## src/rtl/usb_burst_reader.sv

```systemverilog
// Drains fixed-length bursts of 10-bit offset-binary samples from a read-ahead FIFO
// and presents them as 16-bit two's-complement words to a USB endpoint.
module usb_burst_reader #(
  parameter int BURST_WORDS = 8192
) (
  input  logic        clock,
  input  logic        reset,
  input  logic [9:0]  fifoData,
  input  logic        fifoEmpty,
  input  logic        fifoHalfFull,
  output logic        fifoAck,
  input  logic        usbReady,
  input  logic        testMode,
  output logic [15:0] usbData,
  output logic        usbWrite,
  output logic        usbEndBurst,
  output logic        underrun,
  output logic        busy
);

  localparam int CW = $clog2(BURST_WORDS);
  localparam logic [CW-1:0] LAST_WORD = CW'(BURST_WORDS - 1);

  typedef enum logic {IDLE, STREAM} state_t;

  state_t          state_reg, state_next;
  logic [CW-1:0]   word_count_reg, word_count_next;
  logic [9:0]      test_count_reg, test_count_next;
  logic [15:0]     usb_data_reg, usb_data_next;
  logic            usb_write_reg, usb_write_next;
  logic            end_burst_reg, end_burst_next;
  logic            underrun_reg, underrun_next;
  logic            busy_reg, busy_next;
  logic [9:0]      sample;

  // Test mode swaps the payload only; the FIFO is still drained word for word.
  assign sample = testMode ? test_count_reg : fifoData;

  always_comb begin
    state_next      = state_reg;
    word_count_next = word_count_reg;
    test_count_next = test_count_reg;
    usb_data_next   = usb_data_reg;
    usb_write_next  = 1'b0;
    end_burst_next  = 1'b0;
    underrun_next   = underrun_reg;
    fifoAck         = 1'b0;

    case (state_reg)
      IDLE: begin
        if (fifoHalfFull && usbReady) begin
          state_next      = STREAM;
          word_count_next = '0;
        end
      end
      STREAM: begin
        fifoAck = usbReady & ~fifoEmpty & ~reset;
        if (usbReady && fifoEmpty) underrun_next = 1'b1;
        if (fifoAck) begin
          // Flipping the MSB turns offset binary into two's complement; then sign-extend.
          usb_data_next   = {{6{~sample[9]}}, ~sample[9], sample[8:0]};
          usb_write_next  = 1'b1;
          test_count_next = test_count_reg + 10'd1;
          if (word_count_reg == LAST_WORD) begin
            end_burst_next  = 1'b1;
            state_next      = IDLE;
            word_count_next = '0;
          end else begin
            word_count_next = word_count_reg + CW'(1);
          end
        end
      end
      default: state_next = IDLE;
    endcase

    busy_next = (state_next == STREAM) | usb_write_next;
  end

  always_ff @(posedge clock) begin
    if (reset) begin
      state_reg      <= IDLE;
      word_count_reg <= '0;
      test_count_reg <= '0;
      usb_data_reg   <= '0;
      usb_write_reg  <= 1'b0;
      end_burst_reg  <= 1'b0;
      underrun_reg   <= 1'b0;
      busy_reg       <= 1'b0;
    end else begin
      state_reg      <= state_next;
      word_count_reg <= word_count_next;
      test_count_reg <= test_count_next;
      usb_data_reg   <= usb_data_next;
      usb_write_reg  <= usb_write_next;
      end_burst_reg  <= end_burst_next;
      underrun_reg   <= underrun_next;
      busy_reg       <= busy_next;
    end
  end

  assign usbData     = usb_data_reg;
  assign usbWrite    = usb_write_reg;
  assign usbEndBurst = end_burst_reg;
  assign underrun    = underrun_reg;
  assign busy        = busy_reg;

endmodule

```

## config.mk

```make
export PLATFORM = asap7
export DESIGN_NAME = usb_burst_reader
export DESIGN_NICKNAME = d
export VERILOG_FILES = /design/src/rtl/usb_burst_reader.sv
export SDC_FILE = /design/constraint.sdc
export NUM_CORES = 1
export LEC_CHECK = 0
export ABC_CLOCK_PERIOD_IN_PS = 270
export BUFFER_PORTS_ARGS = -buffer_cell BUFx3_ASAP7_75t_R
export CORE_UTILIZATION = 56
export CORNER = TC
export CTS_CLUSTER_DIAMETER = 30
export DETAILED_ROUTE_END_ITERATION = 16
export PLACE_DENSITY = 0.81
export SETUP_SLACK_MARGIN = 50.0
export SLEW_MARGIN = 15
export SYNTH_ARGS = -nofsm -noshare
export SYNTH_HDL_FRONTEND = slang
export SYNTH_SLANG_ARGS = --single-unit
```

## constraint.sdc

```tcl
# times in ps, capacitances in fF
create_clock -name clock -period 270 [get_ports clock]
set_input_delay 0 -clock clock [delete_from_list [all_inputs] [get_ports clock]]
set_output_delay 0 -clock clock [all_outputs]
set_load 2 [all_outputs]
```

Yosys cells after proc, flatten, opt, wreduce, memory -nomap -nowiden
Index checks and enable logic that the tools add are counted.
{ "totals": {"register_bits": 38, "elab_cells": 40, "output_inout_bits": 21} }
{ "classes": {"reduce_logical": 6, "add_sub_neg": 2, "n_eq_ne": 3, "mux": 13, "bitwise": 8} }
{ "ops": {"columns": ["op", "n"], "rows": [
  ["2-to-1 mux 13 bit", 3],
  ["one-hot mux 13 bit (2 select lines)", 1],
  ["adder 13 x 1 -> 13 bit, second input constant", 1],
  ["== test 13 bit, second input constant", 1],
  ["adder 10 x 1 -> 10 bit, second input constant", 1],
  ["2-to-1 mux 10 bit", 1],
  ["2-to-1 mux 1 bit", 7],
  ["AND reduction 2 bit", 3],
  ["NOT 1 bit", 5],
  ["OR reduction 3 bit", 1],
  ["AND 1 bit", 2],
  ["logical AND 1 bit", 2],
  ["!= test 2 x 1 -> 1 bit, second input constant", 1],
  ["!= test 2 bit, second input constant", 1],
  ["one-hot mux 1 bit (2 select lines)", 1],
  ["bitwise OR 1 bit", 1]
]} }

Depth between registers and ports, before layout
Gate-level depths: netlist (run 1).
{ "logic_depth": {"ltp_word": 6, "mapped_depth": 7, "ltp_nobuf": 5} }

Worst setup path after synthesis (run 1)
Ideal clock, no wire load.
{ "synth_timing": {"kind": "reg-to-reg", "from": "reg test_count_reg[0]", "to": "reg test_count_reg[3]", "path_slack_ps": 23.7, "required_ps": 251.4, "arrival_ps": 227.7, "path_stages_with_launch": 6, "path_buffers": 1, "setup_ps": 18.6, "path_cell_list": "DFFHQNx1 OR3x1 OR4x1 BUFx3 XOR2x2 AND2x2"} }
{ "synth_via": {"elab_chain_cells": 1} }
{ "synth_rtl": {"columns": ["element", "line_no", "rtl"], "rows": [
  ["from (decl)", "28", "logic [9:0] test_count_reg, test_count_next;"],
  ["from (signal assigned)", "92", "test_count_reg <= test_count_next;"],
  ["adder 10 x 1 -> 10 bit", "63", "test_count_next = test_count_reg + 10'd1;"]
]} }
No other way between the ends.
A chain may end at the register's enable or synchronous reset.

Final worst setup path (run 1)
{ "layout_timing": {"from": "reg test_count_reg[1]", "to": "reg test_count_reg[4]"} }
The elaborated chain is that of the path after synthesis.

==> results of run 1 <==
-- critical path: cells and delay by family, from the launching register on --
family | cells | cell delay, ps
buf+inv | 1 | 27
flops | 1 | 63
compound gates | 1 | 12
simple gates | 3 | 119
-- through the flow --
| step | util, % | hold WS (ps) | power [uW] |
|---|---|---|---|
| after floorplan | - | 13.4 | 197 |
| after global placement | 66.7 | 19.4 | 205 |
| final | 76.3 | 0.881 | 306 |
| after detailed placement | 66.7 | 18.7 | 205 |
| after global routing | 76.3 | 0.719 | 314 |
| after CTS | 74.1 | 0.0502 | 305 |
-- layer usage --
layer,wire length [um],share of wire [%],GRT usage (%),vias to the layer above
M3,241,47,14.0,109
M6,0,0,0,0
M1,-,-,-,869
M4,50,9.7,3.28,21
M2,207,40,18.8,1076
M7,0,0,0,-
M5,19,3.7,3.16,0
-- what timing repair did --
| item | in CTS | in global routing |
|---|---|---|
| hold endpoints to repair | 20 | 3 |
| resized for setup | 5 | 1 |
| setup buffers | 6 | 9 |
| pin swaps | 8 | 10 |
| setup endpoints to repair | 21 | 19 |
| hold buffers | 28 | 3 |
-- kinds of logic (layout without fill, tap and decap cells) --
group / after synthesis / count (layout) / synth area share, %
xor+xnor: 3 / 3 / 1.81
buf+inv: 46 / 127 / 9.67
flops: 38 / 38 / 40.4
simple gates: 69 / 69 / 23.3
compound gates: 50 / 50 / 24.9
-- placed cells by master, fill, tap and decap left out, drive strengths merged, types with 2 or more instances in the layout --
cell,Yosys,routed
OAI21,12,12
AOI21,2,2
BUF,15,96
XNOR2,2,2
AO31,4,4
OA211,12,12
NOR2,3,3
OR4,7,7
OR5,5,5
AND3,15,15
NAND2,12,12
AOI211,12,12
INV,31,31
DFFHQN,38,38
OA21,3,3
AND2,4,4
OR3,14,14
OR2,7,7
AO21,5,5
-- worst min path at each step --
stage	slack, ps	startpoint	to	cells past startpoint
after floorplan	13	fifoHalfFull	busy	2
after global placement	19	reset	busy	2
after detailed placement	19	reset	busy	2
after CTS	0.05	fifoData[5]	usbData[5]	5
after global routing	0.7	fifoData[3]	usbData[3]	5
final	0.9	fifoData[3]	usbData[3]	5
-- final cells by class --
class / instances / area (um^2)
Timing Repair Buffer: 88 / 7.36
Tap cell: 50 / 1.46
Multi-Input combinational cell: 122 / 13.8
Clock buffer: 8 / 0.758
Fill cell: 223 / 11.1
Inverter: 31 / 1.40
Sequential cell: 38 / 11.1
-- power breakdown --
| group | internal [uW] | switching, uW |
|---|---|---|
| clock | 44.6 | 53.3 |
| sequential | 168 | 1.43 |
| combinational | 20.2 | 18.7 |
| total | 233 | 73.4 |
==> out/qor.txt, run 1 <==
Netlist Area Pre-Place: 27.5 um^2
HP Class: input pin to flip-flop
Post-DP HPWL: 328 um
Power Dens Cells: 8540 nW/um^2
Synth top cells by count: DFFHQNx1, INVx1, AND3x1, OR3x1
Crit path cell chain: OR3x1 -> OR4x2 -> BUFx6f -> OAI21x1 -> AND3x1
Drt via density: 6.16
Worst skew pair latency: 52 ps
ANT cells: 0
Critical path fanouts, max: 7
DIE WIDTH: 9.00 um
Top cell type's share of synthesized area: 40.4%
Fin. Hold Viols: 0
MaxCap Viol Count: 0
Syn nets: 222
Reg2reg end: test_count_reg[4]
Reg2reg path depth: 5
Crit. End Element: flip-flop
Bufs on Longest Clock Path: 2
CTS tree: done
Residual DRC: 0
Port-buffer cells: 36
Total GRT Usage: 7.96%
Final Setup Violations: 0
Relative slew slack: 52.7%
Post-DP Area: 31.4 um^2
I/O pin total: 37
Worst-Margin Slew: 151 ps
Gr ovfl total: 0
H-tree levels: 2
Dominant synthesized flop cell: DFFHQNx1
Tmin final: 233 ps
CP endpoint: test_count_reg[4]
Number of flip-flops in the largest register: 13
Warnings, synthesis: 1
Worst Setup SP: test_count_reg[1]
Layout cell share with drive strength beyond 1: 47.4%
Final instance area: 35.9 um^2
Crit path DAT: 274 ps
Maximum VDD drop: 1980 uV
Final WS setup: 36.5 ps
Total CTS buffers: 5
Antenna Nets Post-Route: 0
Sink Count: 38
Die Y: 9.00 um
Vias in the first global route: 1,905
Final period utilization: 86.5%
Seq cells post-synth: 38
Nets: 302
WS Path Type: flip-flop to flip-flop
Average routed wire per standard cell: 1.54 um
Vias: 2,075
Average footprint of a synthesized cell: 0.133 um^2
Final wirelength: 518 um
Cells after synthesis: 206
Achievable frequency: 4280 MHz
CP max stage delay: 63 ps
Pin count of the biggest net entering global routing: 20
Post-route setup TNS: 0 ps
Outcome: finished clean
Die area: 81.0 um^2
Post-Place Setup Slack: 24.9 ps
CTS root buf: BUFx2
Row cnt: 25
Clock transition at path regs: 35 ps
Slowest cell on crit path: DFFHQNx1
Detailed Routing Iterations Pass 1: 2
Synth top area cells: DFFHQNx1, AOI211x1, OA211x2
Leak Pwr: 0.0355 uW
Global-route wire length before repair: 824 um
Core Footprint: 47.0 um^2
Cells after DPL: 283
Area grow syn2layout: 30.7%
Routability cong.: 0.507
Critical Path RT: 311 ps
Startpoint types: flip-flop
Initial core utilization: 58.4%
Fraction of the yosys area taken by sequential cells: 40.4%
Slew Limit Fails: 0
Synth area leader: DFFHQNx1
Non-Filler Instances: 337
Final setup skew: 4.06 ps
Ys async rst share: 0%
DRT iter0 DRCs: 26
RSZ-0062 raised after global routing: yes
RR Startpoint: test_count_reg[1]
FF-to-FF setup slack: 37 ps
Synth cell types: 28
Count leader, synth: DFFHQNx1
Power figures use the tool's default switching activity.
==> run 2: changes to the inputs <==
--- a/config.mk
+++ b/config.mk
@@ -5,13 +5,16 @@
 export SDC_FILE = /design/constraint.sdc
 export NUM_CORES = 1
 export LEC_CHECK = 0
+export ABC_AREA = 1
 export ABC_CLOCK_PERIOD_IN_PS = 270
 export BUFFER_PORTS_ARGS = -buffer_cell BUFx3_ASAP7_75t_R
+export CORE_ASPECT_RATIO = 0.5
 export CORE_UTILIZATION = 56
 export CORNER = TC
 export CTS_CLUSTER_DIAMETER = 30
 export DETAILED_ROUTE_END_ITERATION = 16
 export PLACE_DENSITY = 0.81
+export RECOVER_POWER = 25
 export SETUP_SLACK_MARGIN = 50.0
 export SLEW_MARGIN = 15
 export SYNTH_ARGS = -nofsm -noshare
==> out/qor.txt, run 2 <==
Routability cong.: 0.520 (was 0.507)
Sink Count: 38 (unchanged)
Filler Cell Count: 260 (was 223)
Nets: 320 (was 302)
Pin count of the biggest net entering global routing: 22 (was 20)
Clock transition at path regs: 34 ps (was 35 ps)
Reg2reg end: word_count_reg[9] (was test_count_reg[4])
WS Path Type: flip-flop to flip-flop (unchanged)
Hold-critical path depth: 4 (was 5)
CTS root buf: BUFx2 (unchanged)
Area grow syn2layout: 30.9% (was 30.7%)
Most frequent cells in the layout: BUFx3, DFFHQNx1, BUFx2 (unchanged)
Vias: 2,060 (was 2,075)
Core Footprint: 48.6 um^2 (was 47.0 um^2)
RSZ-0062 raised after global routing: yes (unchanged)
Bufs on Longest Clock Path: 2 (unchanged)
Relative slew slack: 49.0% (was 52.7%)
Leak Pwr: 0.0365 uW (was 0.0355 uW)
XOR/XNOR share of the synthesized area: 0% (was 1.81%)
Psw: 79.2 uW (was 73.4 uW)
Dominant synthesized flop cell: DFFHQNx1 (unchanged)
Synth area leader: DFFHQNx1 (unchanged)
H-tree levels: 2 (unchanged)
Power Dens Cells: 8700 nW/um^2 (was 8540 nW/um^2)
Achievable frequency: 4210 MHz (was 4280 MHz)
Complex-gate fraction of the synthesized area: 23.0% (was 24.9%)
Syn nets: 245 (was 222)
Average routed wire per standard cell: 1.52 um (was 1.54 um)
Worst-Margin Slew: 163 ps (was 151 ps)
CTS tree: done (unchanged)
Crit path cell chain: INVx1 -> NAND2x2 -> OAI21x1 -> NAND2x2 -> NOR2x2 -> NOR2x1 -> AND2x4 (was OR3x1 -> OR4x2 -> BUFx6f -> OAI21x1 -> AND3x1)
Average footprint of a synthesized cell: 0.123 um^2 (was 0.133 um^2)
Cells after synthesis: 229 (was 206)
Port-buffer cells: 36 (unchanged)
Startpoint types: flip-flop (unchanged)
WP buf/inv: 1 (unchanged)
Post-DP HPWL: 345 um (was 328 um)
Outcome: finished clean (unchanged)
Total CTS buffers: 5 (unchanged)
Comb pwr share: 14.0% (was 12.7%)
Hold Crit Start: fifoHalfFull (was fifoData[3])
Ys async rst share: 0% (unchanged)
Detailed Routing Iterations Pass 1: 3 (was 2)
Worst skew pair latency: 53 ps (was 52 ps)
FF-to-FF setup slack: 33 ps (was 37 ps)
Most used cell, CP: NAND2x2
Residual DRC: 0 (unchanged)
Worst Hold Path EP: busy (was usbData[3])
DIE WIDTH: 12.0 um (was 9.00 um)
Synth top cells by count: DFFHQNx1, NOR2x1, INVx1, OA21x2, NAND2x1 (was DFFHQNx1, INVx1, AND3x1, OR3x1)
Crit. End Element: flip-flop (unchanged)
Simple-gate area share of the yosys netlist: 29.5% (was 23.3%)
Layout cell share with drive strength beyond 1: 45.6% (was 47.4%)
Fin. Hold Viols: 0 (unchanged)
Final period utilization: 87.9% (was 86.5%)
MaxCap Viol Count: 0 (unchanged)
Power Internal: 243 uW (was 233 uW)
Top cell type's share of synthesized area: 39.2% (was 40.4%)
Crit path DAT: 280 ps (was 274 ps)
Tmin final: 237 ps (was 233 ps)
Fraction of the yosys area taken by sequential cells: 39.2% (was 40.4%)
Commonest non-fill, non-tap cell in the layout: BUFx3 (unchanged)
HP Class: input pin to flip-flop (unchanged)
Kind of cell adding the most delay to the critical path: simple AND/OR/NAND/NOR gates (unchanged)
Warnings, synthesis: 1 (unchanged)
CP max stage delay: 72 ps (was 63 ps)
Netlist Area Pre-Place: 28.2 um^2 (was 27.5 um^2)
Final setup skew: 4.43 ps (was 4.06 ps)
Number of flip-flops in the largest register: 13 (unchanged)
Worst Setup SP: state_reg (was test_count_reg[1])
Sequential Power Share: 52.5% (was 55.3%)
Synth top area cells: DFFHQNx1, NOR2x1, OA21x2 (was DFFHQNx1, AOI211x1, OA211x2)
Adder-cell share of the synthesized area: 0% (unchanged)
Slew Limit Fails: 0 (unchanged)
Seq cells post-synth: 38 (unchanged)
Reg2reg path depth: 7 (was 5)
Global-route wire length before repair: 858 um (was 824 um)
RR Startpoint: state_reg (was test_count_reg[1])
Final Setup Violations: 0 (unchanged)
Row cnt: 18 (was 25)
I/O pin total: 37 (unchanged)
ANT cells: 0 (unchanged)
Sw Ratio: 24.6% (was 24.0%)
Antenna Nets Post-Route: 0 (unchanged)
Vias in the first global route: 2,063 (was 1,905)
Drt via density: 6.04 (was 6.16)
Synth cell types: 23 (was 28)
DRT iter0 DRCs: 26 (unchanged)
WHS: 9.64 ps (was 0.881 ps)
Critical path fanouts, max: 4 (was 7)
Clock power share: 33.5% (was 32.0%)
Largest family of logic cells by synthesized area: simple AND/OR/NAND/NOR gates (was compound AO/OA/AOI/OAI gates)
Post-route setup TNS: 0 ps (unchanged)
Critical Path RT: 313 ps (was 311 ps)
Slowest cell on crit path: DFFHQNx1 (unchanged)
Count leader, synth: DFFHQNx1 (unchanged)
Final wirelength: 518 um (unchanged)
Gr ovfl total: 0 (unchanged)
Die Y: 7.02 um (was 9.00 um)
Die area: 84.6 um^2 (was 81.0 um^2)
Initial core utilization: 58.2% (was 58.4%)
Maximum VDD drop: 4350 uV (was 1980 uV)
Total GRT Usage: 7.66% (was 7.96%)
==> run 2: cell type report <==
class	count	area [um^2]	area share, %
Clock buffer	7	0.773	2.09
Clock inverter	1	0.0729	0.197
Inverter	32	1.46	3.94
Multi-Input combinational cell	147	15.5	41.9
Sequential cell	38	11.1	30.0
Tap cell	36	1.05	2.84
Timing Repair Buffer	80	7.06	19.1
==> run 2: per-stage QoR <==
stage	area (um^2)	utilization [%]	setup slack [ps]	total power (uW)	cells
after CTS	36.5	75.2	42.7	321	337
after floorplan	28.4	-	32.7	201	229
after global routing	37.0	76.2	24.1	329	341
after global placement	31.9	65.8	23.1	211	292
after detailed placement	31.9	65.8	16.8	211	292
final	37.0	76.2	32.7	322	341
==> run 2: metal layers <==
| metal | up-vias | track usage, % | wire, um |
|---|---|---|---|
| M2 | 1050 | 15.7 | 192 |
| M7 | - | 0 | 0 |
| M6 | 0 | 0 | 0 |
| M1 | 873 | - | - |
| M3 | 101 | 15.8 | 262 |
| M4 | 36 | 2.74 | 37 |
| M5 | 0 | 3.16 | 27 |
==> run 2: cell families after synthesis <==
| logic type | Yosys count |
|---|---|
| buf+inv | 44 |
| flops | 38 |
| simple gates | 85 |
| compound gates | 62 |
==> run 2: how the worst max path moves through the flow <==
stage / endpoint / slack [ps] / cells past startpoint
finish: word_count_reg[9] / 33 / 7
global route: word_count_reg[9] / 24 / 7
CTS: word_count_reg[10] / 43 / 6
detailed placement: word_count_reg[9] / 17 / 7
global placement: word_count_reg[9] / 23 / 7
floorplan: word_count_reg[9] / 33 / 7
==> run 2: power by group through the flow <==
| stage | Combinational (uW) | Clock, uW | Sequential [uW] |
|---|---|---|---|
| after detailed placement | 34.3 | 0 | 177 |
| after global routing | 47.1 | 113 | 169 |
| after floorplan | 24.1 | 0 | 177 |
| after CTS | 44.1 | 108 | 169 |
| final | 45.2 | 108 | 169 |
| after global placement | 34.1 | 0 | 177 |
==> run 2: worst register-to-register path: cells and delay by family, from the launching register on <==
| family | cells | stage delay [ps] |
|---|---|---|
| AO/OA/AOI/OAI | 1 | 25 |
| buffers and inverters | 1 | 25 |
| flip-flops | 1 | 72 |
| AND/OR/NAND/NOR | 5 | 106 |
==> run 2: what timing repair did <==
action,4_1_cts,5_1_grt
pin swaps,12,7
hold buffers,20,0
endpoints found under the hold margin,16,0
endpoints found under the setup margin,30,33
setup buffers,17,4
gates resized for setup,10,10
==> run 3: changes to the inputs <==
--- a/config.mk
+++ b/config.mk
@@ -6,14 +6,13 @@
 export NUM_CORES = 1
 export LEC_CHECK = 0
 export ABC_AREA = 1
-export ABC_CLOCK_PERIOD_IN_PS = 270
 export BUFFER_PORTS_ARGS = -buffer_cell BUFx3_ASAP7_75t_R
 export CORE_ASPECT_RATIO = 0.5
-export CORE_UTILIZATION = 56
+export CORE_UTILIZATION = 45
 export CORNER = TC
 export CTS_CLUSTER_DIAMETER = 30
 export DETAILED_ROUTE_END_ITERATION = 16
-export PLACE_DENSITY = 0.81
+export PLACE_DENSITY = 0.68
 export RECOVER_POWER = 25
 export SETUP_SLACK_MARGIN = 50.0
 export SLEW_MARGIN = 15
==> out/qor.txt, run 3 (synthesis results as in run 2) <==
Crit path cell chain: INVx1 -> NAND2x2 -> NOR2x2 -> BUFx6f -> BUFx3 (was INVx1 -> NAND2x2 -> OAI21x1 -> NAND2x2 -> NOR2x2 -> NOR2x1 -> AND2x4)
Bufs on Longest Clock Path: 2 (unchanged)
Slowest cell on crit path: DFFHQNx1 (unchanged)
Commonest non-fill, non-tap cell in the layout: BUFx3 (unchanged)
Worst Hold Path EP: busy (unchanged)
Fin util: 60.2% (was 76.2%)
ANT cells: 0 (unchanged)
Total CTS buffers: 5 (unchanged)
DIE WIDTH: 13.2 um (was 12.0 um)
Worst skew pair latency: 57 ps (was 53 ps)
Critical Path RT: 270 ps (was 313 ps)
Pin count of the biggest net entering global routing: 22 (unchanged)
Power Dens Cells: 8700 nW/um^2 (about the same)
Reg2reg end: word_count_reg[9] (unchanged)
Critical path fanouts, max: 11 (was 4)
Final period utilization: 86.4% (was 87.9%)
Post-DP HPWL: 350 um (was 345 um)
Average routed wire per standard cell: 1.48 um (was 1.52 um)
Global-route wire length before repair: 874 um (was 858 um)
Residual DRC: 0 (unchanged)
Final Setup Violations: 0 (unchanged)
CTS root buf: BUFx4 (was BUFx2)
Final setup skew: 3.36 ps (was 4.43 ps)
H-tree levels: 2 (unchanged)
Number of flip-flops in the largest register: 13 (unchanged)
Hold-critical path depth: 4 (unchanged)
Kind of cell adding the most delay to the critical path: buffers and inverters (was simple AND/OR/NAND/NOR gates)
Most frequent cells in the layout: BUFx3, DFFHQNx1, BUFx2 (unchanged)
Vias: 2,003 (was 2,060)
DRT M2 WL: 202 um (was 192 um)
WS Path Type: flip-flop to primary output (was flip-flop to flip-flop)
Crit. End Element: primary output (was flip-flop)
FF-to-FF setup slack: 45 ps (was 33 ps)
Drt via density: 5.86 (was 6.04)
Area grow syn2layout: 28.1% (was 30.9%)
Hold Crit Start: fifoHalfFull (unchanged)
CP max stage delay: 62 ps (was 72 ps)
Slew Limit Fails: 0 (unchanged)
RR Startpoint: state_reg (unchanged)
HP Class: input pin to flip-flop (unchanged)
Outcome: finished clean (unchanged)
Total GRT Usage: 6.67% (was 7.66%)
MaxCap Viol Count: 0 (unchanged)
Antenna Nets Post-Route: 0 (unchanged)
M3 wire length: 246 um (was 262 um)
Fin. Hold Viols: 0 (unchanged)
Crit path DAT: 233 ps (was 280 ps)
RSZ-0062 raised after global routing: yes (unchanged)
CTS tree: done (unchanged)
WL M4: 29 um (was 37 um)
Core Footprint: 60.1 um^2 (was 48.6 um^2)
Post-route setup TNS: 0 ps (unchanged)
Relative slew slack: 49.9% (was 49.0%)
Achievable frequency: 4290 MHz (was 4210 MHz)
Worst-Margin Slew: 160 ps (was 163 ps)
Nets: 317 (was 320)
Layout cell share with drive strength beyond 1: 44.4% (was 45.6%)
Leak Pwr: 0.0343 uW (was 0.0365 uW)
Routability cong.: 0.522 (was 0.520)
DRT iter0 DRCs: 29 (was 26)
WP buf/inv: 3 (was 1)
Startpoint types: flip-flop (unchanged)
Detailed Routing Iterations Pass 1: 3 (unchanged)
Die area: 100 um^2 (was 84.6 um^2)
Vias in the first global route: 2,078 (was 2,063)
Gr ovfl total: 0 (unchanged)
Row cnt: 20 (was 18)
Die Y: 7.60 um (was 7.02 um)
Clock transition at path regs: 24 ps (was 34 ps)
Maximum VDD drop: 5600 uV (was 4350 uV)
Reg2reg path depth: 7 (unchanged)
I/O pin total: 37 (unchanged)
Initial core utilization: 47.0% (was 58.2%)
Sink Count: 38 (unchanged)
Port-buffer cells: 36 (unchanged)
Tmin final: 233 ps (was 237 ps)
Final wirelength: 506 um (was 518 um)
[run 3: stage by stage]
step / setup slack, ps / area (um^2) / total power [uW] / cells / hold slack, ps
2_1_floorplan: 32.7 / 28.4 / 201 / 229 / -3.53
3_3_place_gp: 22.2 / 32.0 / 211 / 296 / 23.6
3_5_place_dp: 16.5 / 32.0 / 211 / 296 / 23.6
4_1_cts: 40.4 / 36.0 / 316 / 339 / 6.47
5_1_grt: 28.9 / 36.2 / 324 / 342 / 7.41
6_report: 36.7 / 36.2 / 315 / 342 / 9.36
[run 3: repair_timing]
item | CTS | global route
setup buffers | 14 | 3
resized for setup | 5 | 3
hold buffers | 21 | 0
setup endpoints to repair | 28 | 26
endpoints found under the hold margin | 17 | 0
pin swaps | 5 | 5
[run 3: worst max path at each step]
stage	start	end	slack, ps	depth (start not counted)
floorplan	state_reg	word_count_reg[9]	33	7
global placement	state_reg	word_count_reg[9]	22	7
detailed placement	state_reg	word_count_reg[9]	17	7
CTS	state_reg	fifoAck	40	5
global route	state_reg	fifoAck	29	5
finish	state_reg	fifoAck	37	5
[run 3: area by class of cell]
class | instances | area [um^2]
Tap cell | 40 | 1.17
Inverter | 32 | 1.46
Multi-Input combinational cell | 147 | 15.3
Fill cell | 308 | 23.9
Clock buffer | 6 | 0.627
Sequential cell | 38 | 11.1
Clock inverter | 2 | 0.146
Timing Repair Buffer | 77 | 6.40
[run 3: where the power goes]
part / leakage [uW] / internal [uW] / switching, uW
registers: 0.00834 / 168 / 0.910
logic: 0.0251 / 22.6 / 21.5
clock network: 0.000887 / 43.3 / 58.4
total: 0.0343 / 234 / 80.8
[run 3: worst register-to-register path, stage delays in order, from the launching register on]
cell and delay (ps):
DFFHQNx1 61, INVx1 28, NAND2x2 18, OAI21x1 31
NAND2x2 22, BUFx3 24, OAI21x1 13, AND2x4 19
[run 3: layer usage]
layer,part of all wire [%],global-route usage (%),up-vias
M1,-,-,867
M2,40,13.3,1015
M3,49,13.7,84
M4,5.7,2.74,37
M5,5.5,3.00,0
M6,0,0,0
M7,0,0,-
